### src/rtl/ctrl_pkg.sv
// Shared encodings for the multi-cycle RV32I control path: FSM states,
// opcodes, and the select/operation codes driven onto the datapath.
package ctrl_pkg;

  typedef enum logic [3:0] {
    S_FETCH    = 4'd0,
    S_DECODE   = 4'd1,
    S_MEMADR   = 4'd2,
    S_MEMREAD  = 4'd3,
    S_MEMWB    = 4'd4,
    S_MEMWRITE = 4'd5,
    S_EXEC_R   = 4'd6,
    S_EXEC_I   = 4'd7,
    S_ALUWB    = 4'd8,
    S_BRANCH   = 4'd9,
    S_JAL      = 4'd10
  } state_t;

  localparam logic [6:0] OP_LOAD   = 7'b0000011;
  localparam logic [6:0] OP_STORE  = 7'b0100011;
  localparam logic [6:0] OP_R      = 7'b0110011;
  localparam logic [6:0] OP_I      = 7'b0010011;
  localparam logic [6:0] OP_BRANCH = 7'b1100011;
  localparam logic [6:0] OP_JAL    = 7'b1101111;

  localparam logic [2:0] ALU_ADD = 3'b000;
  localparam logic [2:0] ALU_SUB = 3'b001;
  localparam logic [2:0] ALU_AND = 3'b010;
  localparam logic [2:0] ALU_OR  = 3'b011;
  localparam logic [2:0] ALU_SLT = 3'b101;

  localparam logic [2:0] IMM_I = 3'b000;
  localparam logic [2:0] IMM_B = 3'b001;
  localparam logic [2:0] IMM_S = 3'b010;
  localparam logic [2:0] IMM_J = 3'b011;

  localparam logic [1:0] RES_ALUOUT    = 2'b00;
  localparam logic [1:0] RES_DATA      = 2'b01;
  localparam logic [1:0] RES_ALURESULT = 2'b10;

  localparam logic [1:0] SRCA_PC    = 2'b00;
  localparam logic [1:0] SRCA_OLDPC = 2'b01;
  localparam logic [1:0] SRCA_RD1   = 2'b10;

  localparam logic [1:0] SRCB_RD2  = 2'b00;
  localparam logic [1:0] SRCB_IMM  = 2'b01;
  localparam logic [1:0] SRCB_FOUR = 2'b10;

endpackage

### src/rtl/alu_op_decode.sv
// ALU operation decode from funct3/funct7/op[5]; the same mapping is used
// by the single-cycle core.
module alu_op_decode
  import ctrl_pkg::*;
(
  input  logic [2:0] funct3_i,
  input  logic       funct7_i,
  input  logic       op5_i,
  output logic [2:0] alu_control_o
);

  always_comb begin
    alu_control_o = ALU_ADD;
    case (funct3_i)
      // op[5] separates R-type from immediate forms: there is no subi
      3'b000:  alu_control_o = (op5_i & funct7_i) ? ALU_SUB : ALU_ADD;
      3'b010:  alu_control_o = ALU_SLT;
      3'b110:  alu_control_o = ALU_OR;
      3'b111:  alu_control_o = ALU_AND;
      default: alu_control_o = ALU_ADD;
    endcase
  end

endmodule

### src/rtl/multicycle_ctrl_fsm.sv
// Multi-cycle RV32I sequencer: walks each instruction through fetch, decode,
// execute, memory and writeback, stalling on memory, and counts retirements.
module multicycle_ctrl_fsm
  import ctrl_pkg::*;
#(
  parameter int CNT_W = 32
) (
  input  logic             clk_i,
  input  logic             rst_i,
  input  logic [6:0]       op_i,
  input  logic [2:0]       funct3_i,
  input  logic             funct7_i,
  input  logic             Zero_i,
  input  logic             mem_ready_i,
  output logic             PCWrite_o,
  output logic             AdrSrc_o,
  output logic             MemRead_o,
  output logic             MemWrite_o,
  output logic             IRWrite_o,
  output logic             RegWrite_o,
  output logic [1:0]       ResultSrc_o,
  output logic [1:0]       ALUSrcA_o,
  output logic [1:0]       ALUSrcB_o,
  output logic [2:0]       ALUControl_o,
  output logic [2:0]       ImmSrc_o,
  output logic             illegal_o,
  output logic [CNT_W-1:0] instret_o,
  output state_t           state_dbg_o
);

  state_t     state;
  state_t     state_next;
  logic       retire;
  logic       jal_wb;
  logic [2:0] exec_alu;

  alu_op_decode u_alu_op_decode (
    .funct3_i      (funct3_i),
    .funct7_i      (funct7_i),
    .op5_i         (op_i[5]),
    .alu_control_o (exec_alu)
  );

  assign state_dbg_o = state;

  // Memory handshake: MemRead_o/MemWrite_o act as valid and stay high until
  // the cycle mem_ready_i is seen; that cycle completes the access and the
  // FSM moves on. mem_ready_i is ignored in every other state.
  always_comb begin
    state_next   = state;
    retire       = 1'b0;
    PCWrite_o    = 1'b0;
    AdrSrc_o     = 1'b0;
    MemRead_o    = 1'b0;
    MemWrite_o   = 1'b0;
    IRWrite_o    = 1'b0;
    RegWrite_o   = 1'b0;
    ResultSrc_o  = RES_ALUOUT;
    ALUSrcA_o    = SRCA_PC;
    ALUSrcB_o    = SRCB_RD2;
    ALUControl_o = ALU_ADD;
    ImmSrc_o     = IMM_I;
    illegal_o    = 1'b0;
    case (state)
      S_FETCH: begin
        MemRead_o   = 1'b1;
        ALUSrcB_o   = SRCB_FOUR;
        ResultSrc_o = RES_ALURESULT;
        if (mem_ready_i) begin
          IRWrite_o  = 1'b1;
          PCWrite_o  = 1'b1;
          state_next = S_DECODE;
        end
      end
      S_DECODE: begin
        // ALUOut captures OldPC + imm: the branch or jump target
        ALUSrcA_o = SRCA_OLDPC;
        ALUSrcB_o = SRCB_IMM;
        ImmSrc_o  = (op_i == OP_JAL) ? IMM_J : IMM_B;
        case (op_i)
          OP_LOAD, OP_STORE: state_next = S_MEMADR;
          OP_R:              state_next = S_EXEC_R;
          OP_I:              state_next = S_EXEC_I;
          OP_BRANCH:         state_next = S_BRANCH;
          OP_JAL:            state_next = S_JAL;
          default: begin
            illegal_o  = 1'b1;
            state_next = S_FETCH;
          end
        endcase
      end
      S_MEMADR: begin
        ALUSrcA_o  = SRCA_RD1;
        ALUSrcB_o  = SRCB_IMM;
        ImmSrc_o   = op_i[5] ? IMM_S : IMM_I;
        state_next = op_i[5] ? S_MEMWRITE : S_MEMREAD;
      end
      S_MEMREAD: begin
        AdrSrc_o  = 1'b1;
        MemRead_o = 1'b1;
        if (mem_ready_i) state_next = S_MEMWB;
      end
      S_MEMWB: begin
        ResultSrc_o = RES_DATA;
        RegWrite_o  = 1'b1;
        retire      = 1'b1;
        state_next  = S_FETCH;
      end
      S_MEMWRITE: begin
        AdrSrc_o   = 1'b1;
        MemWrite_o = 1'b1;
        if (mem_ready_i) begin
          retire     = 1'b1;
          state_next = S_FETCH;
        end
      end
      S_EXEC_R, S_EXEC_I: begin
        ALUSrcA_o    = SRCA_RD1;
        ALUSrcB_o    = (state == S_EXEC_I) ? SRCB_IMM : SRCB_RD2;
        ALUControl_o = exec_alu;
        state_next   = S_ALUWB;
      end
      S_ALUWB: begin
        RegWrite_o = 1'b1;
        // a JAL already retired in its own state
        retire     = ~jal_wb;
        state_next = S_FETCH;
      end
      S_BRANCH: begin
        ALUSrcA_o    = SRCA_RD1;
        ALUControl_o = ALU_SUB;
        PCWrite_o    = funct3_i[0] ? ~Zero_i : Zero_i;
        retire       = 1'b1;
        state_next   = S_FETCH;
      end
      S_JAL: begin
        ALUSrcA_o  = SRCA_OLDPC;
        ALUSrcB_o  = SRCB_FOUR;
        PCWrite_o  = 1'b1;
        retire     = 1'b1;
        state_next = S_ALUWB;
      end
      default: state_next = S_FETCH;
    endcase

    if (rst_i) begin
      PCWrite_o    = 1'b0;
      AdrSrc_o     = 1'b0;
      MemRead_o    = 1'b0;
      MemWrite_o   = 1'b0;
      IRWrite_o    = 1'b0;
      RegWrite_o   = 1'b0;
      ResultSrc_o  = 2'b00;
      ALUSrcA_o    = 2'b00;
      ALUSrcB_o    = 2'b00;
      ALUControl_o = 3'b000;
      ImmSrc_o     = 3'b000;
      illegal_o    = 1'b0;
    end
  end

  always_ff @(posedge clk_i) begin
    if (rst_i) begin
      state     <= S_FETCH;
      jal_wb    <= 1'b0;
      instret_o <= '0;
    end else begin
      state  <= state_next;
      jal_wb <= (state == S_JAL);
      if (retire) instret_o <= instret_o + {{(CNT_W-1){1'b0}}, 1'b1};
    end
  end

endmodule

### config.mk
export PLATFORM = ihp-sg13g2
export DESIGN_NAME = multicycle_ctrl_fsm
export DESIGN_NICKNAME = d
export VERILOG_FILES = /design/src/rtl/ctrl_pkg.sv /design/src/rtl/alu_op_decode.sv /design/src/rtl/multicycle_ctrl_fsm.sv
export SDC_FILE = /design/constraint.sdc
export NUM_CORES = 1
export LEC_CHECK = 0
export ABC_AREA = 0
export BUFFER_PORTS_ARGS = -buffer_cell sg13g2_buf_2
export CORE_MARGIN = 20
export CORE_UTILIZATION = 55
export CTS_CLUSTER_DIAMETER = 50
export DETAILED_ROUTE_END_ITERATION = 6
export GPL_TIMING_DRIVEN = 0
export PLACE_DENSITY = 0.91
export SKIP_CTS_REPAIR_TIMING = 1
export SLEW_MARGIN = 20
export SYNTH_ARGS = -nofsm -noshare
export SYNTH_HDL_FRONTEND = slang
export SYNTH_SLANG_ARGS = --single-unit
### constraint.sdc
create_clock -name clk_i -period 3.7 [get_ports clk_i]
set_clock_uncertainty 0.1 [all_clocks]
set_input_delay 0.37 -clock clk_i [delete_from_list [all_inputs] [get_ports clk_i]]
set_output_delay 0.37 -clock clk_i [all_outputs]
set_load 0.03 [all_outputs]
### ihp-sg13g2_excerpts/config.mk
# Some lines of ihp-sg13g2/config.mk
# The design's config.mk overrides what is set with ?=.
export DONT_USE_CELLS += \
sg13g2_lgcp_1 \
sg13g2_sighold \
sg13g2_slgcp_1 \
sg13g2_dfrbp_2
export MIN_ROUTING_LAYER    ?= Metal2
export MAX_ROUTING_LAYER    ?= Metal5
### ihp-sg13g2_excerpts/tech.lef
# Some lines of ihp-sg13g2/lef/sg13g2_tech.lef
LAYER Metal1
  TYPE ROUTING ;
  DIRECTION HORIZONTAL ;
  PITCH 0.42 ;
  WIDTH 0.16 ;
END Metal1
LAYER Metal2
  TYPE ROUTING ;
  DIRECTION VERTICAL ;
  PITCH 0.48 ;
  WIDTH 0.20 ;
END Metal2
LAYER Metal3
  TYPE ROUTING ;
  DIRECTION HORIZONTAL ;
  PITCH 0.42 ;
  WIDTH 0.20 ;
END Metal3
LAYER Metal4
  TYPE ROUTING ;
  DIRECTION VERTICAL ;
  PITCH 0.48 ;
  WIDTH 0.20 ;
END Metal4
LAYER Metal5
  TYPE ROUTING ;
  DIRECTION HORIZONTAL ;
  PITCH 0.42 ;
  WIDTH 0.20 ;
END Metal5
# Some lines of ihp-sg13g2/lef/sg13g2_stdcell.lef
SITE CoreSite
  CLASS CORE ;
  SIZE 0.48 BY 3.78 ;
END CoreSite
### ihp-sg13g2_excerpts/setRC.tcl
# Some lines of ihp-sg13g2/setRC.tcl
# kohm/um and pF/um, for estimates until the routed wires are extracted.
set_layer_rc -layer Metal2 -resistance 2.53519E-03 -capacitance 1.69121E-04
set_layer_rc -layer Metal3 -resistance 1.54329E-03 -capacitance 1.82832E-04
set_layer_rc -layer Metal4 -resistance 6.31424E-04 -capacitance 1.66454E-04
set_layer_rc -layer Metal5 -resistance 6.84051E-04 -capacitance 8.57431E-05
set_wire_rc -signal -resistance 2.07259E-03 -capacitance 1.73072E-04
set_wire_rc -clock -resistance 2.48603E-03 -capacitance 1.44812E-04
### ihp-sg13g2_excerpts/cells.lib
/* An excerpt, not the whole library; the values are those that the flow read. It holds, for a
   selection of cell families, the type with the most total area after synthesis of the first run.
   It also covers part of the worst setup path after layout of the first run. Delay tables are given
   for some arcs of that path, cut to the rows and columns near its slews and loads. Further tables
   are examples, with their first few index points only. Other cells, attributes and tables are
   omitted. */
/* ihp-sg13g2/lib/sg13g2_stdcell_typ_1p20V_25C.lib */
library (sg13g2_stdcell_typ_1p20V_25C) {
  delay_model : table_lookup;
  capacitive_load_unit (1,pf);
  leakage_power_unit : "1pW";
  time_unit : "1ns";
  voltage_unit : "1V";
  nom_temperature : 25;
  nom_voltage : 1.2;
  operating_conditions (sg13g2_stdcell_typ_1p20V_25C) {
    process : 1;
    temperature : 25;
    voltage : 1.2;
  }
  power_lut_template (POWER_7x7ds1) {
    variable_1 : input_transition_time;
    variable_2 : total_output_net_capacitance;
  }
  lu_table_template (TIMING_DELAY_7x7ds1) {
    variable_1 : input_net_transition;
    variable_2 : total_output_net_capacitance;
  }
  power_lut_template (passive_POWER_7x1ds1) {
    variable_1 : input_transition_time;
  }
  cell (sg13g2_a21oi_1) {
    area : 9.072;
    cell_leakage_power : 114.477;
    pin (Y) {
      direction : "output";
      function : "!((A1*A2)+B1)";
      timing () {
        related_pin : "A2";
        timing_sense : negative_unate;
        timing_type : combinational;
        cell_rise (TIMING_DELAY_7x7ds1) {
          index_1 ("0.0186, 0.0966");
          index_2 ("0.001, 0.0234, 0.039");
          values ( \
            "0.0549455, 0.186451, 0.276798", \
            "0.0831245, 0.219637, 0.310125" \
          );
        }
      }
    }
    pin (A1) {
      direction : "input";
      capacitance : 0.00301392;
    }
    pin (A2) {
      direction : "input";
      capacitance : 0.00304949;
    }
    pin (B1) {
      direction : "input";
      capacitance : 0.00287829;
    }
  }
  cell (sg13g2_buf_1) {
    area : 7.2576;
    pin (X) {
      direction : "output";
      function : "A";
      timing () {
        related_pin : "A";
        timing_sense : positive_unate;
        timing_type : combinational;
        cell_fall (TIMING_DELAY_7x7ds1) {
          index_1 ("0.0186, 0.0966");
          index_2 ("0.001, 0.0234, 0.039");
          values ( \
            "0.0526983, 0.107891, 0.142774", \
            "0.0854813, 0.142136, 0.177085" \
          );
        }
      }
    }
    pin (A) {
      direction : "input";
      capacitance : 0.00226339;
    }
  }
  cell (sg13g2_buf_2) {
    area : 9.072;
    pin (X) {
      direction : "output";
      function : "A";
      timing () {
        related_pin : "A";
        timing_sense : positive_unate;
        timing_type : combinational;
        cell_rise (TIMING_DELAY_7x7ds1) {
          index_1 ("0.0186, 0.0966, 0.174");
          index_2 ("0.001, 0.0468");
          values ( \
            "0.0560683, 0.126202", \
            "0.0935084, 0.164723", \
            "0.117733, 0.190429" \
          );
        }
      }
    }
    pin (A) {
      direction : "input";
      capacitance : 0.00261926;
    }
  }
  cell (sg13g2_dfrbpq_1) {
    area : 48.9888;
    cell_leakage_power : 510.516;
    pin (Q) {
      direction : "output";
      function : "IQ";
      timing () {
        related_pin : "CLK";
        timing_sense : non_unate;
        timing_type : rising_edge;
        cell_fall (TIMING_DELAY_7x7ds1) {
          index_1 ("0.0186, 0.0966");
          index_2 ("0.0234, 0.039, 0.0648");
          values ( \
            "0.209118, 0.243731, 0.300859", \
            "0.246853, 0.281603, 0.338701" \
          );
        }
      }
    }
    pin (CLK) {
      direction : "input";
      capacitance : 0.00276968;
      internal_power () {
        rise_power (passive_POWER_7x1ds1) {
          index_1 ("0.0186, 0.0966, 0.174");
          values ( \
            "0.0110468, 0.0106605, 0.0106869" \
          );
        }
      }
    }
    pin (D) {
      direction : "input";
      capacitance : 0.00141962;
    }
    pin (RESET_B) {
      direction : "input";
      capacitance : 0.00508666;
    }
    ff (IQ,IQN) {
      clear : "RESET_B'";
      clocked_on : "CLK";
      next_state : "D";
    }
  }
  cell (sg13g2_mux2_1) {
    area : 18.144;
    cell_leakage_power : 246.339;
    pin (X) {
      direction : "output";
      function : "(!S*A0)+(S*A1)";
      internal_power () {
        related_pin : "S";
        rise_power (POWER_7x7ds1) {
          index_1 ("0.0186, 0.0966");
          index_2 ("0.001, 0.0234, 0.039");
          values ( \
            "0.00907677, 0.00945737, 0.00948487", \
            "0.00898543, 0.00934673, 0.00940513" \
          );
        }
      }
    }
    pin (A0) {
      direction : "input";
      capacitance : 0.00278055;
    }
    pin (A1) {
      direction : "input";
      capacitance : 0.00288461;
    }
    pin (S) {
      direction : "input";
      capacitance : 0.00505031;
    }
  }
  cell (sg13g2_nand2b_1) {
    area : 9.072;
    pin (Y) {
      direction : "output";
      function : "!(!A_N*B)";
      timing () {
        related_pin : "B";
        timing_sense : negative_unate;
        timing_type : combinational;
        cell_fall (TIMING_DELAY_7x7ds1) {
          index_1 ("0.0966, 0.174");
          index_2 ("0.001, 0.0234");
          values ( \
            "0.0611691, 0.167966", \
            "0.0754259, 0.198831" \
          );
        }
      }
    }
    pin (A_N) {
      direction : "input";
      capacitance : 0.00224218;
    }
    pin (B) {
      direction : "input";
      capacitance : 0.00302537;
    }
  }
  cell (sg13g2_nor2_1) {
    area : 7.2576;
    cell_leakage_power : 82.9235;
    pin (Y) {
      direction : "output";
      function : "!(A+B)";
      timing () {
        related_pin : "B";
        timing_sense : negative_unate;
        timing_type : combinational;
        cell_rise (TIMING_DELAY_7x7ds1) {
          index_1 ("0.0186, 0.0966, 0.174, 0.3294");
          index_2 ("0.001, 0.0234, 0.039");
          values ( \
            "0.0354437, 0.167884, 0.257977", \
            "0.0583183, 0.203188, 0.293381", \
            "0.0706742, 0.236449, 0.327929", \
            "0.0875366, 0.294866, 0.395804" \
          );
        }
      }
    }
    pin (A) {
      direction : "input";
      capacitance : 0.00304068;
    }
    pin (B) {
      direction : "input";
      capacitance : 0.00291906;
    }
  }
  cell (sg13g2_nor2b_1) {
    area : 9.072;
    pin (Y) {
      direction : "output";
      function : "!(A+!B_N)";
      timing () {
        related_pin : "A";
        timing_sense : negative_unate;
        timing_type : combinational;
        cell_rise (TIMING_DELAY_7x7ds1) {
          index_1 ("0.0186, 0.0966, 0.174");
          index_2 ("0.0234, 0.039");
          values ( \
            "0.168088, 0.258256", \
            "0.20336, 0.293643", \
            "0.236802, 0.328509" \
          );
        }
      }
    }
    pin (A) {
      direction : "input";
      capacitance : 0.00292348;
    }
    pin (B_N) {
      direction : "input";
      capacitance : 0.00226593;
    }
  }
  cell (sg13g2_or3_1) {
    area : 12.7008;
    cell_leakage_power : 121.923;
    pin (X) {
      direction : "output";
      function : "(A+B+C)";
    }
    pin (A) {
      direction : "input";
      capacitance : 0.00259423;
    }
    pin (B) {
      direction : "input";
      capacitance : 0.00252763;
    }
    pin (C) {
      direction : "input";
      capacitance : 0.00240308;
    }
  }
}
# Word-level counts from Yosys, hierarchy flattened
# Cells that the tools add are included.
# classes
n_addsub,1
n_eq_ne,22
mux,39
n_bitwise,3
n_reduce_logical,15
# op_table
operator,n
$add 32x1->32 const B,1
$pmux 4 s6,1
$pmux 4 s5,1
$mux 1,18
$eq 4x3->1 const B,4
$reduce_or 2->1,8
$eq 7x6->1 const B,2
$eq 7x7->1 const B,2
$eq 4x4->1 const B,3
$mux 4,3
$pmux 2 s2,3
$pmux 3 s4,1
$mux 2,5
$mux 3,3
$eq 4x2->1 const B,2
$eq 7x2->1 const B,1
$eq 7x5->1 const B,1
$eq 3x3->1 const B,2
$ne 2x2->1 const B,3
$pmux 1 s3,2
$pmux 2 s3,1
$pmux 3 s2,1
$reduce_or 3->1,2
$reduce_or 6->1,1
8 further kinds,9
# word_totals
register_bits,37
inputBits,15
word_cells,83

# Depth between registers and ports, before layout
# Gate-level depths: netlist of the first run.
# logic_depth
word_depth,5
depth_mapped,8

# Cells and area by module
# A second synthesis of the first run with hierarchy kept.
# unflattened
hier_cells,279
area_unflattened_um2,4225.7
# by_module_without_submodules
module,n_inst,cells_per_inst,area_per_inst_um2,seq_area_each_um2
multicycle_ctrl_fsm,1,274,4180.3,1812.6
alu_op_decode,1,5,45.4,0.0

# Least setup slack after synthesis of the first run
# Ideal clock, no wire load.
# synth_path
path_type,input-to-output
start,input port rst_i
end,output port ALUSrcA_o[0]
arrival_ps,1410
required_time_ps,3230
setup_slack_ps,1820
cell_stages,4
path_buffers,2
path_cell_list,buf_1 buf_1 nor4_1 or2_1
# synth_between
elab_chain_cells,1
# synth_lines
item,line_no,text
start: declaration,multicycle_ctrl_fsm.sv:9,"input logic rst_i,"
$mux 2,multicycle_ctrl_fsm.sv:146,if (rst_i) begin
end: declaration,multicycle_ctrl_fsm.sv:22,"output logic [1:0] ALUSrcA_o,"
# No other way between the ends.

# Worst setup path after layout of the first run
# layout_path
start,register state[1] (netlist: state_dbg_o[1])
end,output port ImmSrc_o[1]
# layout_between
elab_chain_cells,3
elab_cells_between_ends,4
classes_between,eq/ne: 2; mux: 2
# layout_lines
item,line_no,text
start: declaration,multicycle_ctrl_fsm.sv:31,state_t state;
start signal: assignment,multicycle_ctrl_fsm.sv:168,state <= state_next;
$eq 4x2->1 or $eq 4x1->1 (tied branches),multicycle_ctrl_fsm.sv:64,case (state)
$pmux 2 s2 (*),multicycle_ctrl_fsm.sv:64,
$mux 3 (*),multicycle_ctrl_fsm.sv:146,
end: declaration,multicycle_ctrl_fsm.sv:25,"output logic [2:0] ImmSrc_o,"
# Mark *: on every way between the ends. The rest lies on a longest branch, timed or not.

# Cells and area after synthesis of the first run, for the excerpt's cell types
# synth_cells_by_type
lib_cell,n,area_um2
dfrbpq_1,37,1812.6
mux2_1,22,399.2
nor2_1,45,326.6
nor2b_1,21,190.5
a21oi_1,18,163.3
or3_1,11,139.7
buf_1,15,108.9
nand2b_1,6,54.4
buf_2,4,36.3
types not in the excerpt (21),128,1224.6
total,307,4456.1

# Cell delays on the worst setup path of the routed design of the first run
# Extracted parasitics: loads include the wires, and delays are computed at the effective capacitance, not at the whole load.
# layout_path_start
path_type,reg-to-output
launch_clk_at_ns,0.2244
# layout_arcs
lib_cell,arc,edge_in_out,wire_delay_in_ns,input_transition_ns,load_pF,cell_delay_ns,out_arrival_ns
dfrbpq_1,CLK -> Q,rise -> fall,0.0000,0.0410,0.0260,0.2255,0.4499
buf_1,A -> X,fall -> fall,0.0002,0.0854,0.0185,0.1246,0.5746
buf_1,A -> X,fall -> fall,0.0002,0.0663,0.0379,0.1611,0.7359
nor2b_1,A -> Y,fall -> rise,0.0005,0.1226,0.0288,0.2456,0.9821
nand3_1,A -> Y,rise -> fall,0.0004,0.2515,0.0115,0.1831,1.1656
nor2_1,B -> Y,fall -> rise,0.0001,0.1483,0.0076,0.1133,1.2789
nand2b_1,B -> Y,rise -> fall,0.0000,0.0973,0.0056,0.0834,1.3623
a21oi_1,A2 -> Y,fall -> rise,0.0001,0.0523,0.0034,0.0813,1.4437
buf_2,A -> X,rise -> rise,0.0000,0.0769,0.0352,0.1367,1.5804
# layout_path_end
arrival_ns,1.5809
required_time_ns,3.2300
setup_slack_ns,1.6491

==> results of run 1 <==
[Yosys cell counts, types with 5 or more instances]
cell	number
nor3_1	20
or3_1	11
inv_1	17
nor3_2	5
or2_1	7
buf_1	15
mux2_1	22
nor4_1	11
nor2b_1	21
nor2_1	45
nand3_1	8
nand2b_1	6
nand2_1	18
a21oi_1	18
o21ai_1	13
dfrbpq_1	37
[area by class of cell]
| cell class | instances | area [µm²] | share of cell area, % |
|---|---|---|---|
| clock inverters | 3 | 16.3 | 0.292 |
| tie cells | 38 | 276 | 4.94 |
| plain buffers | 19 | 145 | 2.60 |
| repair buffers | 83 | 724 | 13.0 |
| clock buffers | 9 | 131 | 2.34 |
| flip-flops and latches | 37 | 1810 | 32.4 |
| multi-input cells | 232 | 2390 | 42.8 |
| inverters | 17 | 92.5 | 1.66 |
[critical path: stages, from the launching register on]
cell and delay [ns]:
dfrbpq_1 0.23, buf_1 0.12, buf_1 0.16, nor2b_1 0.25, nand3_1 0.18, nor2_1 0.11, nand2b_1 0.08, a21oi_1 0.08
buf_2 0.14
[worst max path at each step]
stage	to	slack (ns)	cells past startpoint
2_1_floorplan	ALUSrcA_o[0]	1.82	4
3_3_place_gp	illegal_o	2.04	5
3_5_place_dp	ALUSrcA_o[1]	1.85	7
4_1_cts	ImmSrc_o[1]	1.68	8
5_1_grt	ImmSrc_o[1]	1.52	8
6_report	ImmSrc_o[1]	1.65	8
[logic make-up (layout without fill, tap and decap cells)]
kind of cell           count (synthesis)  count (layout)  synth area share (%)
AO/OA/AOI/OAI                         36              36                  7.69
XOR/XNOR                               3               3                 0.977
buffers and inverters                 36             131                  5.33
flip-flops                            37              37                  40.7
multiplexers                          22              22                  8.96
other                                  2              38                 0.326
AND/OR/NAND/NOR                      171             171                  36.0
[state kept, by name, indices dropped and copies added, names as in the netlist]
register and cells:
instret_o 32, state_dbg_o 4, jal_wb 1
[layer usage]
layer	routed length [µm]	vias to the layer above	GRT usage [%]
Metal1	-	1311	-
Metal4	771	4	0.166
Metal2	5770	1207	24.9
Metal5	24	-	0
Metal3	4240	133	12.1
[report_power, final]
group	switching, mW	total, mW	internal [mW]
clock	0.0937	0.185	0.0915
combinational	0.0465	0.0700	0.0234
sequential	0.00204	0.544	0.542
total	0.142	0.799	0.657
==> out/summary.txt, run 1 <==
run status -> complete, no violations
leakage power -> 165 nW
full die area -> 0.0169 mm²
CP Launch Type -> flip-flop
Worst-Margin Slew -> 0.325 ns
num tapcells -> 0
reg-to-reg startpoint -> state_dbg_o[3]$_SDFFE_PP0P_
largest net degree at the start of global routing -> 9
final worst path period share -> 55.4%
clock tree from TritonCTS -> done
Worst-Skew Late Latency -> 0.23 ns
H-tree lvl count -> 3
endpoint required time on the critical path -> 3.23 ns
Hold Path Origin -> instret_o[3]$_SDFFE_PP0P_
Placed Area -> 0.00544 mm²
# port buffers -> 67
kind of capture point of the worst setup path -> primary output
Main synth FF type -> dfrbpq_1
number of placed instances, taps included -> 426
number of antenna violations at the first check in global routing -> 0
Max-cap violations -> 0
time the worst path needs with I/O delays and setup -> 2.05 ns
power per unit of standard cell area -> 143 mW/mm²
CTS Buffer Depth -> 2
launch point of the critical path -> state_dbg_o[1]$_SDFFE_PP0P_
fin. max-slew vios -> 0
vias after detailed routing -> 2655
post-route total power -> 799 µW
starting density of the core -> 57.1%
largest fanout of any net on the critical path -> 8
setup repair after global routing missed its margin -> false
Mean Syn Cell Area -> 14.5 µm²
VDD IR-drop max -> 1.25 mV
cell area after layout -> 0.00559 mm²
count of clock tree sinks -> 37
Synth area leader -> dfrbpq_1
via-per-instance ratio -> 6.06
count of yosys warnings during synthesis -> 1
GRT Util Overall -> 8.84%
final count of negative-setup-slack endpoints -> 0
final HPWL from detailed placement -> 8.68 mm
portion of the post-synthesis area used by sequential elements -> 40.7%
number of CTS-inserted buffers -> 9
Post-Syn Area -> 0.00446 mm²
CP Data Arrival Time -> 1.58 ns
top-level port count -> 70
pins over their fanout limit -> 0
Overflow after GRT -> 0
relative slew slack -> 87.1%
drt pass-1 iters -> 4
worst r2r path cells -> 9
library cell used as clock root buffer -> buf_4
Area growth, synth to finish -> 25.4%
Gate Count Post-Synth -> 307
most common cell after layout, fill and taps aside -> buf_2
highest achievable clock rate -> 0.488 GHz
Nets -> 452
die outline height -> 130 µm
number of different library cells in the post-synthesis netlist -> 30
fraction of the core area covered by cells at the end of the flow -> 71.6%
setup total negative slack -> 0 ns
Worst Hold Slack -> 0.255 ns
R2R setup slack -> 1.88 ns
commonest cells after routing, fill and taps aside -> 71 x buf_2, 45 x nor2_1, 37 x dfrbpq_1, 37 x tiehi, 31 x buf_1
antenna diode count -> 0
worst hold path stage count -> 2
layout filler cell count -> 379
FF-to-FF End -> instret_o[16]$_SDFFE_PP0P_
# DRC -> 0
register bit total from synthesis -> 37
horizontal die dimension -> 130 µm
worst path setup slack after routing -> 1.65 ns
Hold Path End -> instret_o[3]$_SDFFE_PP0P_
total number of placement rows -> 23
cell types with the largest area share after synthesis -> dfrbpq_1 41%, mux2_1 9.0%, nor2_1 7.3%
kind of critical path -> reg2out
share of cells above drive strength 1 -> 19.9%
Core Area -> 0.00780 mm²
path category of the worst min-delay check -> reg2reg
Setup WS pre-CTS -> 1.85 ns
Fin. Hold Viols -> 0
DRT antenna net count -> 0
Wirelength per Cell -> 24.7 µm
final non-filler cell total -> 438
final weighted congestion in routability-driven placement -> 0.498
iteration-0 DRC count of the detailed router -> 317
clock-pin transition on the worst setup and hold timing paths -> 0.04 ns
Yosys top cell area share -> 40.7%
number of global-route vias before repair -> 2492
first-pass GRT wire length -> 16.9 mm
Total Routed Length -> 10.8 mm
(Power assumes the default switching activity.)
==> run 2: changes to the inputs <==
--- a/config.mk
+++ b/config.mk
@@ -5,14 +5,14 @@
 export SDC_FILE = /design/constraint.sdc
 export NUM_CORES = 1
 export LEC_CHECK = 0
-export ABC_AREA = 0
+export ABC_AREA = 1
 export BUFFER_PORTS_ARGS = -buffer_cell sg13g2_buf_2
 export CORE_MARGIN = 20
-export CORE_UTILIZATION = 55
+export CORE_UTILIZATION = 48
 export CTS_CLUSTER_DIAMETER = 50
 export DETAILED_ROUTE_END_ITERATION = 6
 export GPL_TIMING_DRIVEN = 0
-export PLACE_DENSITY = 0.91
+export PLACE_DENSITY = 0.86
 export SKIP_CTS_REPAIR_TIMING = 1
 export SLEW_MARGIN = 20
 export SYNTH_ARGS = -nofsm -noshare
==> constraint.sdc (replaced) <==
create_clock -name clk_i -period 1.8 [get_ports clk_i]
set_clock_uncertainty 0.1 [all_clocks]
set_input_delay 0.18 -clock clk_i [delete_from_list [all_inputs] [get_ports clk_i]]
set_output_delay 0.18 -clock clk_i [all_outputs]
set_load 0.03 [all_outputs]
==> run 2 against run 1 <==
First-iteration DRC count decreased by 71%. Hold slack lost 0.23 ns. Area after synthesis shrank 12%. Wire length fell by 24%. Combinational power grew 140%. Clock power grew 100%. Via count shrank 22%. Sequential power increased by 110%. Global-route usage fell by 2.0 points. Highest routed layer is now Metal4. Die area up 0.73%. Total power increased by 110%. Non-clock buffer count decreased by 22.
==> out/summary.txt, run 2 <==
library cell used as clock root buffer -> buf_4
Metal2 layer wirelength in the final routing -> 4.34 mm (-25%)
CP Launch Type -> flip-flop
ordered cell list for the critical path -> inv_2 -> nor3_1 -> nand3_1 -> or2_1 -> o21ai_1 -> buf_2
CP max-delay cell -> nor3_1
worst r2r path cells -> 12 (+3)
iteration-0 DRC count of the detailed router -> 91 (-71%)
cell types with the largest area share after synthesis -> dfrbpq_1 46%, nor2_1 8.5%, nor3_1 7.8%
H-tree lvl count -> 3 (unchanged)
Placed Area -> 0.00485 mm² (-11%)
FF-to-FF End -> instret_o[20]$_SDFFE_PP0P_
largest fanout of any net on the critical path -> 6 (-2)
Core Area -> 0.00785 mm² (+0.53%)
time the worst path needs with I/O delays and setup -> 1.61 ns
register bit total from synthesis -> 37 (unchanged)
Total Routed Length -> 8.17 mm (-24%)
count of yosys warnings during synthesis -> 1 (unchanged)
vias after detailed routing -> 2084 (-22%)
max reg flops -> 32 (unchanged)
GRT Util Overall -> 6.81% (-2.0 points)
final count of negative-setup-slack endpoints -> 0 (unchanged)
R2R setup slack -> 0.25 ns (-1.63 ns)
number of CTS-inserted buffers -> 9 (unchanged)
DRT antenna net count -> 0 (unchanged)
Metal4 WL -> 105 µm (-86%)
fraction of the core area covered by cells at the end of the flow -> 63.7% (-7.9 points)
layout filler cell count -> 428 (+13%)
CP Data Arrival Time -> 1.33 ns (-0.25 ns)
WL Metal3 -> 3.72 mm (-12%)
antenna diode count -> 0 (unchanged)
setup total negative slack -> 0 ns (unchanged)
relative slew slack -> 87.3% (+0.27 points)
num tapcells -> 0 (unchanged)
final HPWL from detailed placement -> 6.81 mm (-22%)
pins over their fanout limit -> 0 (unchanged)
portion of the post-synthesis area used by sequential elements -> 46.1% (+5.4 points)
worst path setup slack after routing -> 0.190 ns (-1.46 ns)
Nets -> 428 (-5.3%)
drt pass-1 iters -> 6 (+2)
Max-cap violations -> 0 (unchanged)
full die area -> 0.0170 mm² (+0.73%)
final weighted congestion in routability-driven placement -> 0.600 (+21%)
post-route total power -> 1.67 mW (+110%)
register with the most flip-flops -> instret_o
run status -> complete, no violations
die outline height -> 130 µm (+0.37%)
largest net degree at the start of global routing -> 9 (unchanged)
setup repair after global routing missed its margin -> false
top-level port count -> 70 (unchanged)
power per unit of standard cell area -> 334 mW/mm² (+130%)
final worst path period share -> 89.4%
worst hold path stage count -> 2 (unchanged)
Main synth FF type -> dfrbpq_1
Hold Path Origin -> rst_i
fin. max-slew vios -> 0 (unchanged)
Worst-Margin Slew -> 0.318 ns (-0.00665 ns)
Mean Syn Cell Area -> 13.5 µm² (-7.3%)
Gate Count Post-Synth -> 292 (-4.9%)
Fin. Hold Viols -> 0 (unchanged)
via-per-instance ratio -> 5.03 (-17%)
kind of capture point of the worst setup path -> primary output
share of cells above drive strength 1 -> 25.8% (+6.0 points)
kind of critical path -> reg2out
total number of placement rows -> 23 (unchanged)
Area growth, synth to finish -> 27.2%
Yosys top cell area share -> 46.1% (+5.4 points)
Wirelength per Cell -> 19.7 µm (-20%)
timing endpoint of the critical path -> ALUControl_o[0]
most instantiated cells after synthesis -> 46 x nor2_1, 37 x dfrbpq_1, 37 x nand2_1, 36 x inv_1, 34 x nor3_1
leakage power -> 197 nW (+20%)
starting density of the core -> 50.1% (-7.0 points)
number of antenna violations at the first check in global routing -> 0 (unchanged)
count of clock tree sinks -> 37 (unchanged)
Worst-Skew Late Latency -> 0.23 ns (about the same)
launch point of the critical path -> state_dbg_o[1]$_SDFFE_PP0P_
commonest cells after routing, fill and taps aside -> 68 x buf_2, 46 x nor2_1, 39 x inv_1
CTS Buffer Depth -> 2 (unchanged)
number of global-route vias before repair -> 2102 (-16%)
CP peak stage delay -> 0.28 ns (+0.03 ns)
clock tree from TritonCTS -> done
dominant cell by count in the synthesized netlist -> nor2_1
highest achievable clock rate -> 0.621 GHz
reg-to-reg startpoint -> state_dbg_o[0]$_SDFFE_PP0P_
cell area after layout -> 0.00500 mm² (-11%)
Post-Syn Area -> 0.00393 mm² (-12%)
endpoint required time on the critical path -> 1.52 ns (-1.71 ns)
first-pass GRT wire length -> 13.0 mm (-23%)
Setup WS pre-CTS -> 0.242 ns (-1.61 ns)
VDD IR-drop max -> 3.43 mV (+170%)
Synth area leader -> dfrbpq_1
topmost layer with routed signal wires -> Metal4
Overflow after GRT -> 0 (unchanged)
clock-pin transition on the worst setup and hold timing paths -> 0.04 ns (about the same)
# port buffers -> 68 (+1.5%)
horizontal die dimension -> 130 µm (+0.37%)
path category of the worst min-delay check -> in2reg
# DRC -> 0 (unchanged)
number of different library cells in the post-synthesis netlist -> 25 (-17%)
most common cell after layout, fill and taps aside -> buf_2
[run 2: cell types whose count changed after synthesis, sizes merged, moves of 6 or more]
cell | previous run | this run
buf | 19 | 6
nor3 | 25 | 39
inv | 17 | 44
nor2 | 45 | 54
nor2b | 21 | 10
or3 | 11 | 0
nand2b | 6 | 0
nor4 | 13 | 3
o21ai | 13 | 4
nand2 | 18 | 43
mux2 | 22 | 0
[run 2: cells by family after synthesis]
family                    share of synthesized area, %
and+or+nand+nor                                   39.0
buffers and inverters                             7.57
DFF                                               46.1
AOI/OAI and AO/OA                                 5.82
xor gates and xnor gates                          1.11
other                                            0.369
[run 2: per-layer routing]
layer	global-route usage, %	up-vias
Metal4	0	0
Metal3	10.9	15
Metal1	-	1169
Metal5	0	-
Metal2	17.1	900
[run 2: critical path, delay by kind of cell (launching register included)]
| family | cells | cell delay (ns) |
|---|---|---|
| and+or+nand+nor | 3 | 0.59 |
| DFF | 1 | 0.26 |
| buffers and inverters | 2 | 0.21 |
| AOI/OAI and AO/OA | 1 | 0.05 |
[run 2: layout make-up]
cell class / instances / area (µm²) / share of cell area [%]
timing repair buffer: 74 / 660 / 13.2
clock buffer: 9 / 131 / 2.61
multi-input combinational: 203 / 1810 / 36.1
sequential: 37 / 1810 / 36.3
inverter: 44 / 254 / 5.08
tie: 38 / 276 / 5.52
clock inverter: 3 / 16.3 / 0.327
buffer: 6 / 43.5 / 0.871
[run 2: worst min path at each step]
stage / to / slack (ns)
2_1_floorplan: jal_wb$_SDFF_PP0_ / 0.14
3_3_place_gp: instret_o[17]$_SDFFE_PP0P_ / 0.19
3_5_place_dp: instret_o[17]$_SDFFE_PP0P_ / 0.19
4_1_cts: jal_wb$_SDFF_PP0_ / 0.02
5_1_grt: jal_wb$_SDFF_PP0_ / 0.03
6_report: jal_wb$_SDFF_PP0_ / 0.03
[run 2: through the flow]
step / std cells / hold WS, ns
after floorplan: 328 / 0.144
final: 414 / 0.0257
after global placement: 396 / 0.194
after CTS: 414 / 0.0230
after detailed placement: 402 / 0.192
after global routing: 414 / 0.0267
[run 2: report_power, final]
part           total, mW  internal, mW  switching [mW]
Sequential          1.13          1.12         0.00869
Combinational      0.166        0.0511           0.115
Clock              0.374         0.188           0.186
==> run 3: changes to the inputs <==
--- a/config.mk
+++ b/config.mk
@@ -5,12 +5,14 @@
 export SDC_FILE = /design/constraint.sdc
 export NUM_CORES = 1
 export LEC_CHECK = 0
-export ABC_AREA = 1
-export BUFFER_PORTS_ARGS = -buffer_cell sg13g2_buf_2
+export ABC_AREA = 0
+export CELL_PAD_IN_SITES_DETAIL_PLACEMENT = 0
+export CELL_PAD_IN_SITES_GLOBAL_PLACEMENT = 1
 export CORE_MARGIN = 20
-export CORE_UTILIZATION = 48
+export CORE_UTILIZATION = 44
 export CTS_CLUSTER_DIAMETER = 50
 export DETAILED_ROUTE_END_ITERATION = 6
+export DONT_BUFFER_PORTS = 1
 export GPL_TIMING_DRIVEN = 0
 export PLACE_DENSITY = 0.86
 export SKIP_CTS_REPAIR_TIMING = 1
==> run 3 against run 2 <==
Wire length is 25% higher. Largest cell class is now multi-input combinational cells. Register-to-register slack got worse by 0.18 ns. Highest routed layer unchanged. Cell area is 4.1% higher. Clock power about the same. Utilization fell by 8.8 points. Critical path depth rose by 3. Global-route usage grew 0.27 points. Total power fell by 2.9%. Sequential share of layout area is 1.3 points lower. First-iteration DRC count rose by 62%. Final cell count decreased by 8.2%.
==> out/summary.txt, run 3 (synthesis gave the netlist of run 1 again) <==
worst r2r path cells -> 9 (-3)
fin. max-slew vios -> 0 (unchanged)
# port buffers -> 0 (-100%)
part of the total power dissipated in sequential elements -> 69.2% (+1.5 points)
kind of critical path -> reg2reg
H-tree lvl count -> 3 (unchanged)
Total Routed Length -> 10.2 mm (+25%)
Metal4 WL -> 126 µm (+20%)
Worst-Margin Slew -> 0.609 ns (+0.291 ns)
register with the most flip-flops -> instret_o
die outline height -> 141 µm (+7.8%)
pins over their fanout limit -> 0 (unchanged)
final weighted congestion in routability-driven placement -> 0.504 (-16%)
DRT antenna net count -> 0 (unchanged)
worst path setup slack after routing -> 0.0747 ns (-0.115 ns)
timing endpoint of the critical path -> instret_o[13]$_SDFFE_PP0P_
Nets -> 394 (-7.9%)
drt pass-1 iters -> 4 (-2)
FF-to-FF End -> instret_o[13]$_SDFFE_PP0P_
switching power total -> 280 µW (-9.5%)
Setup WS pre-CTS -> -0.173 ns (-0.415 ns)
number of CTS-inserted buffers -> 9 (unchanged)
Worst Hold Slack -> 0.0224 ns (-0.00332 ns)
largest fanout of any net on the critical path -> 8 (+2)
commonest cells after routing, fill and taps aside -> 45 x nor2_1, 37 x tiehi, 33 x dfrbpq_1
vias after detailed routing -> 2285 (+9.6%)
combined area of the multi-input logic cells -> 0.00249 mm² (+38%)
count of clock tree sinks -> 37 (unchanged)
Overflow after GRT -> 0 (unchanged)
horizontal die dimension -> 141 µm (+7.8%)
Area growth, synth to finish -> 16.7%
max reg flops -> 32 (unchanged)
GRT Util Overall -> 7.07% (+0.27 points)
Metal2 layer wirelength in the final routing -> 5.66 mm (+30%)
CTS Buffer Depth -> 2 (unchanged)
sequential cell area -> 0.00182 mm² (+0.40%)
final non-filler cell total -> 380 (-8.2%)
endpoint required time on the critical path -> 1.82 ns (+0.30 ns)
clock tree from TritonCTS -> done
Worst-Skew Late Latency -> 0.23 ns (about the same)
CP Launch Type -> flip-flop
Fin. Hold Viols -> 0 (unchanged)
largest net degree at the start of global routing -> 9 (unchanged)
setup total negative slack -> 0 ns (unchanged)
iteration-0 DRC count of the detailed router -> 147 (+62%)
number of global-route vias before repair -> 2261 (+7.6%)
Core Area -> 0.00948 mm² (+21%)
CP Data Arrival Time -> 1.74 ns (+0.41 ns)
setup repair after global routing missed its margin -> true
cell area after layout -> 0.00520 mm² (+4.1%)
fraction of the core area covered by cells at the end of the flow -> 54.9% (-8.8 points)
first-pass GRT wire length -> 15.3 mm (+18%)
proportion of power drawn by the clock network -> 23.2% (+0.8 points)
num tapcells -> 0 (unchanged)
antenna diode count -> 0 (unchanged)
starting density of the core -> 47.0% (-3.1 points)
R2R setup slack -> 0.07 ns (-0.18 ns)
most common cell after layout, fill and taps aside -> nor2_1
time the worst path needs with I/O delays and setup -> 1.73 ns (+0.115 ns)
WL Metal3 -> 4.41 mm (+18%)
power per unit of standard cell area -> 312 mW/mm² (-6.7%)
total number of placement rows -> 25 (+8.7%)
Wirelength per Cell -> 26.8 µm (+36%)
library cell used as clock root buffer -> buf_4
reg-to-reg startpoint -> state_dbg_o[3]$_SDFFE_PP0P_
full die area -> 0.0198 mm² (+16%)
leakage power -> 281 nW (+43%)
post-route total power -> 1.62 mW (-2.9%)
top-level port count -> 70 (unchanged)
proportion of total power due to net switching -> 17.3% (-1.3 points)
highest achievable clock rate -> 0.580 GHz (-6.7%)
path category of the worst min-delay check -> in2reg
run status -> complete, no violations
layout filler cell count -> 557 (+30%)
number of placed instances, taps included -> 359 (-11%)
VDD IR-drop max -> 4.25 mV (+24%)
combinational share of power -> 7.5% (-2.4 points)
final worst path period share -> 95.8% (+6.4 points)
via-per-instance ratio -> 6.01 (+19%)
number of antenna violations at the first check in global routing -> 0 (unchanged)
final count of negative-setup-slack endpoints -> 0 (unchanged)
Placed Area -> 0.00483 mm² (-0.37%)
# DRC -> 0 (unchanged)
clock-pin transition on the worst setup and hold timing paths -> 0.04 ns (about the same)
share of cells above drive strength 1 -> 12.4% (-13 points)
Max-cap violations -> 0 (unchanged)
relative slew slack -> 75.7% (-12 points)
launch point of the critical path -> state_dbg_o[3]$_SDFFE_PP0P_
kind of capture point of the worst setup path -> flip-flop
final HPWL from detailed placement -> 7.92 mm (+16%)
internal power -> 1.34 mW (-1.4%)
run 3: cell count changes in the layout (fill, tap and decap cells not counted), moves of 11 or more:
cell,previous run,this run
nor2b_1,7,20
buf_2,68,10
or3_1,0,11
buf_1,12,31
inv_1,39,19
nand2_1,37,18
nor3_1,34,20
mux2_1,0,22
run 3: worst max-delay path, cell delays in order, from the launching register on:
cell      delay (ns)
dfrbpq_2        0.24
buf_2           0.13
nand2b_2        0.16
o21ai_1         0.12
a22oi_1         0.08
buf_2           0.12
buf_2           0.11
buf_2           0.15
nor4_1          0.20
mux2_1          0.20
run 3: layout make-up:
| type | count | area share, % |
|---|---|---|
| Sequential cell | 37 | 35.0 |
| Tie cell | 38 | 5.30 |
| Buffer | 19 | 3.10 |
| Timing Repair Buffer | 25 | 4.15 |
| Multi-Input combinational cell | 232 | 47.8 |
| Clock inverter | 3 | 0.314 |
| Clock buffer | 9 | 2.51 |
| Inverter | 17 | 1.81 |
run 3: routing by layer:
| layer | part of all wire, % | up-vias | GRT usage [%] |
|---|---|---|---|
| Metal1 | - | 1190 | - |
| Metal2 | 56 | 1058 | 17.6 |
| Metal3 | 43 | 37 | 11.4 |
| Metal4 | 1.2 | 0 | 0 |
| Metal5 | 0 | - | 0 |
run 3: power by group through the flow:
stage | Clock, mW | Combinational (mW) | Sequential [mW]
floorplan | 0 | 0.0843 | 1.13
global placement | 0 | 0.103 | 1.13
detailed placement | 0 | 0.110 | 1.13
CTS | 0.391 | 0.110 | 1.12
global route | 0.426 | 0.135 | 1.12
finish | 0.377 | 0.122 | 1.12
run 3: how the worst min path moves through the flow:
stage,start,to,slack [ns],cells past startpoint
2_1_floorplan,op_i[5],state_dbg_o[1]$_SDFFE_PP0P_,0.23,3
3_3_place_gp,op_i[5],state_dbg_o[1]$_SDFFE_PP0P_,0.27,3
3_5_place_dp,op_i[5],state_dbg_o[1]$_SDFFE_PP0P_,0.26,3
4_1_cts,op_i[5],state_dbg_o[1]$_SDFFE_PP0P_,0.02,3
5_1_grt,op_i[5],state_dbg_o[1]$_SDFFE_PP0P_,0.02,3
6_report,op_i[5],state_dbg_o[1]$_SDFFE_PP0P_,0.02,3
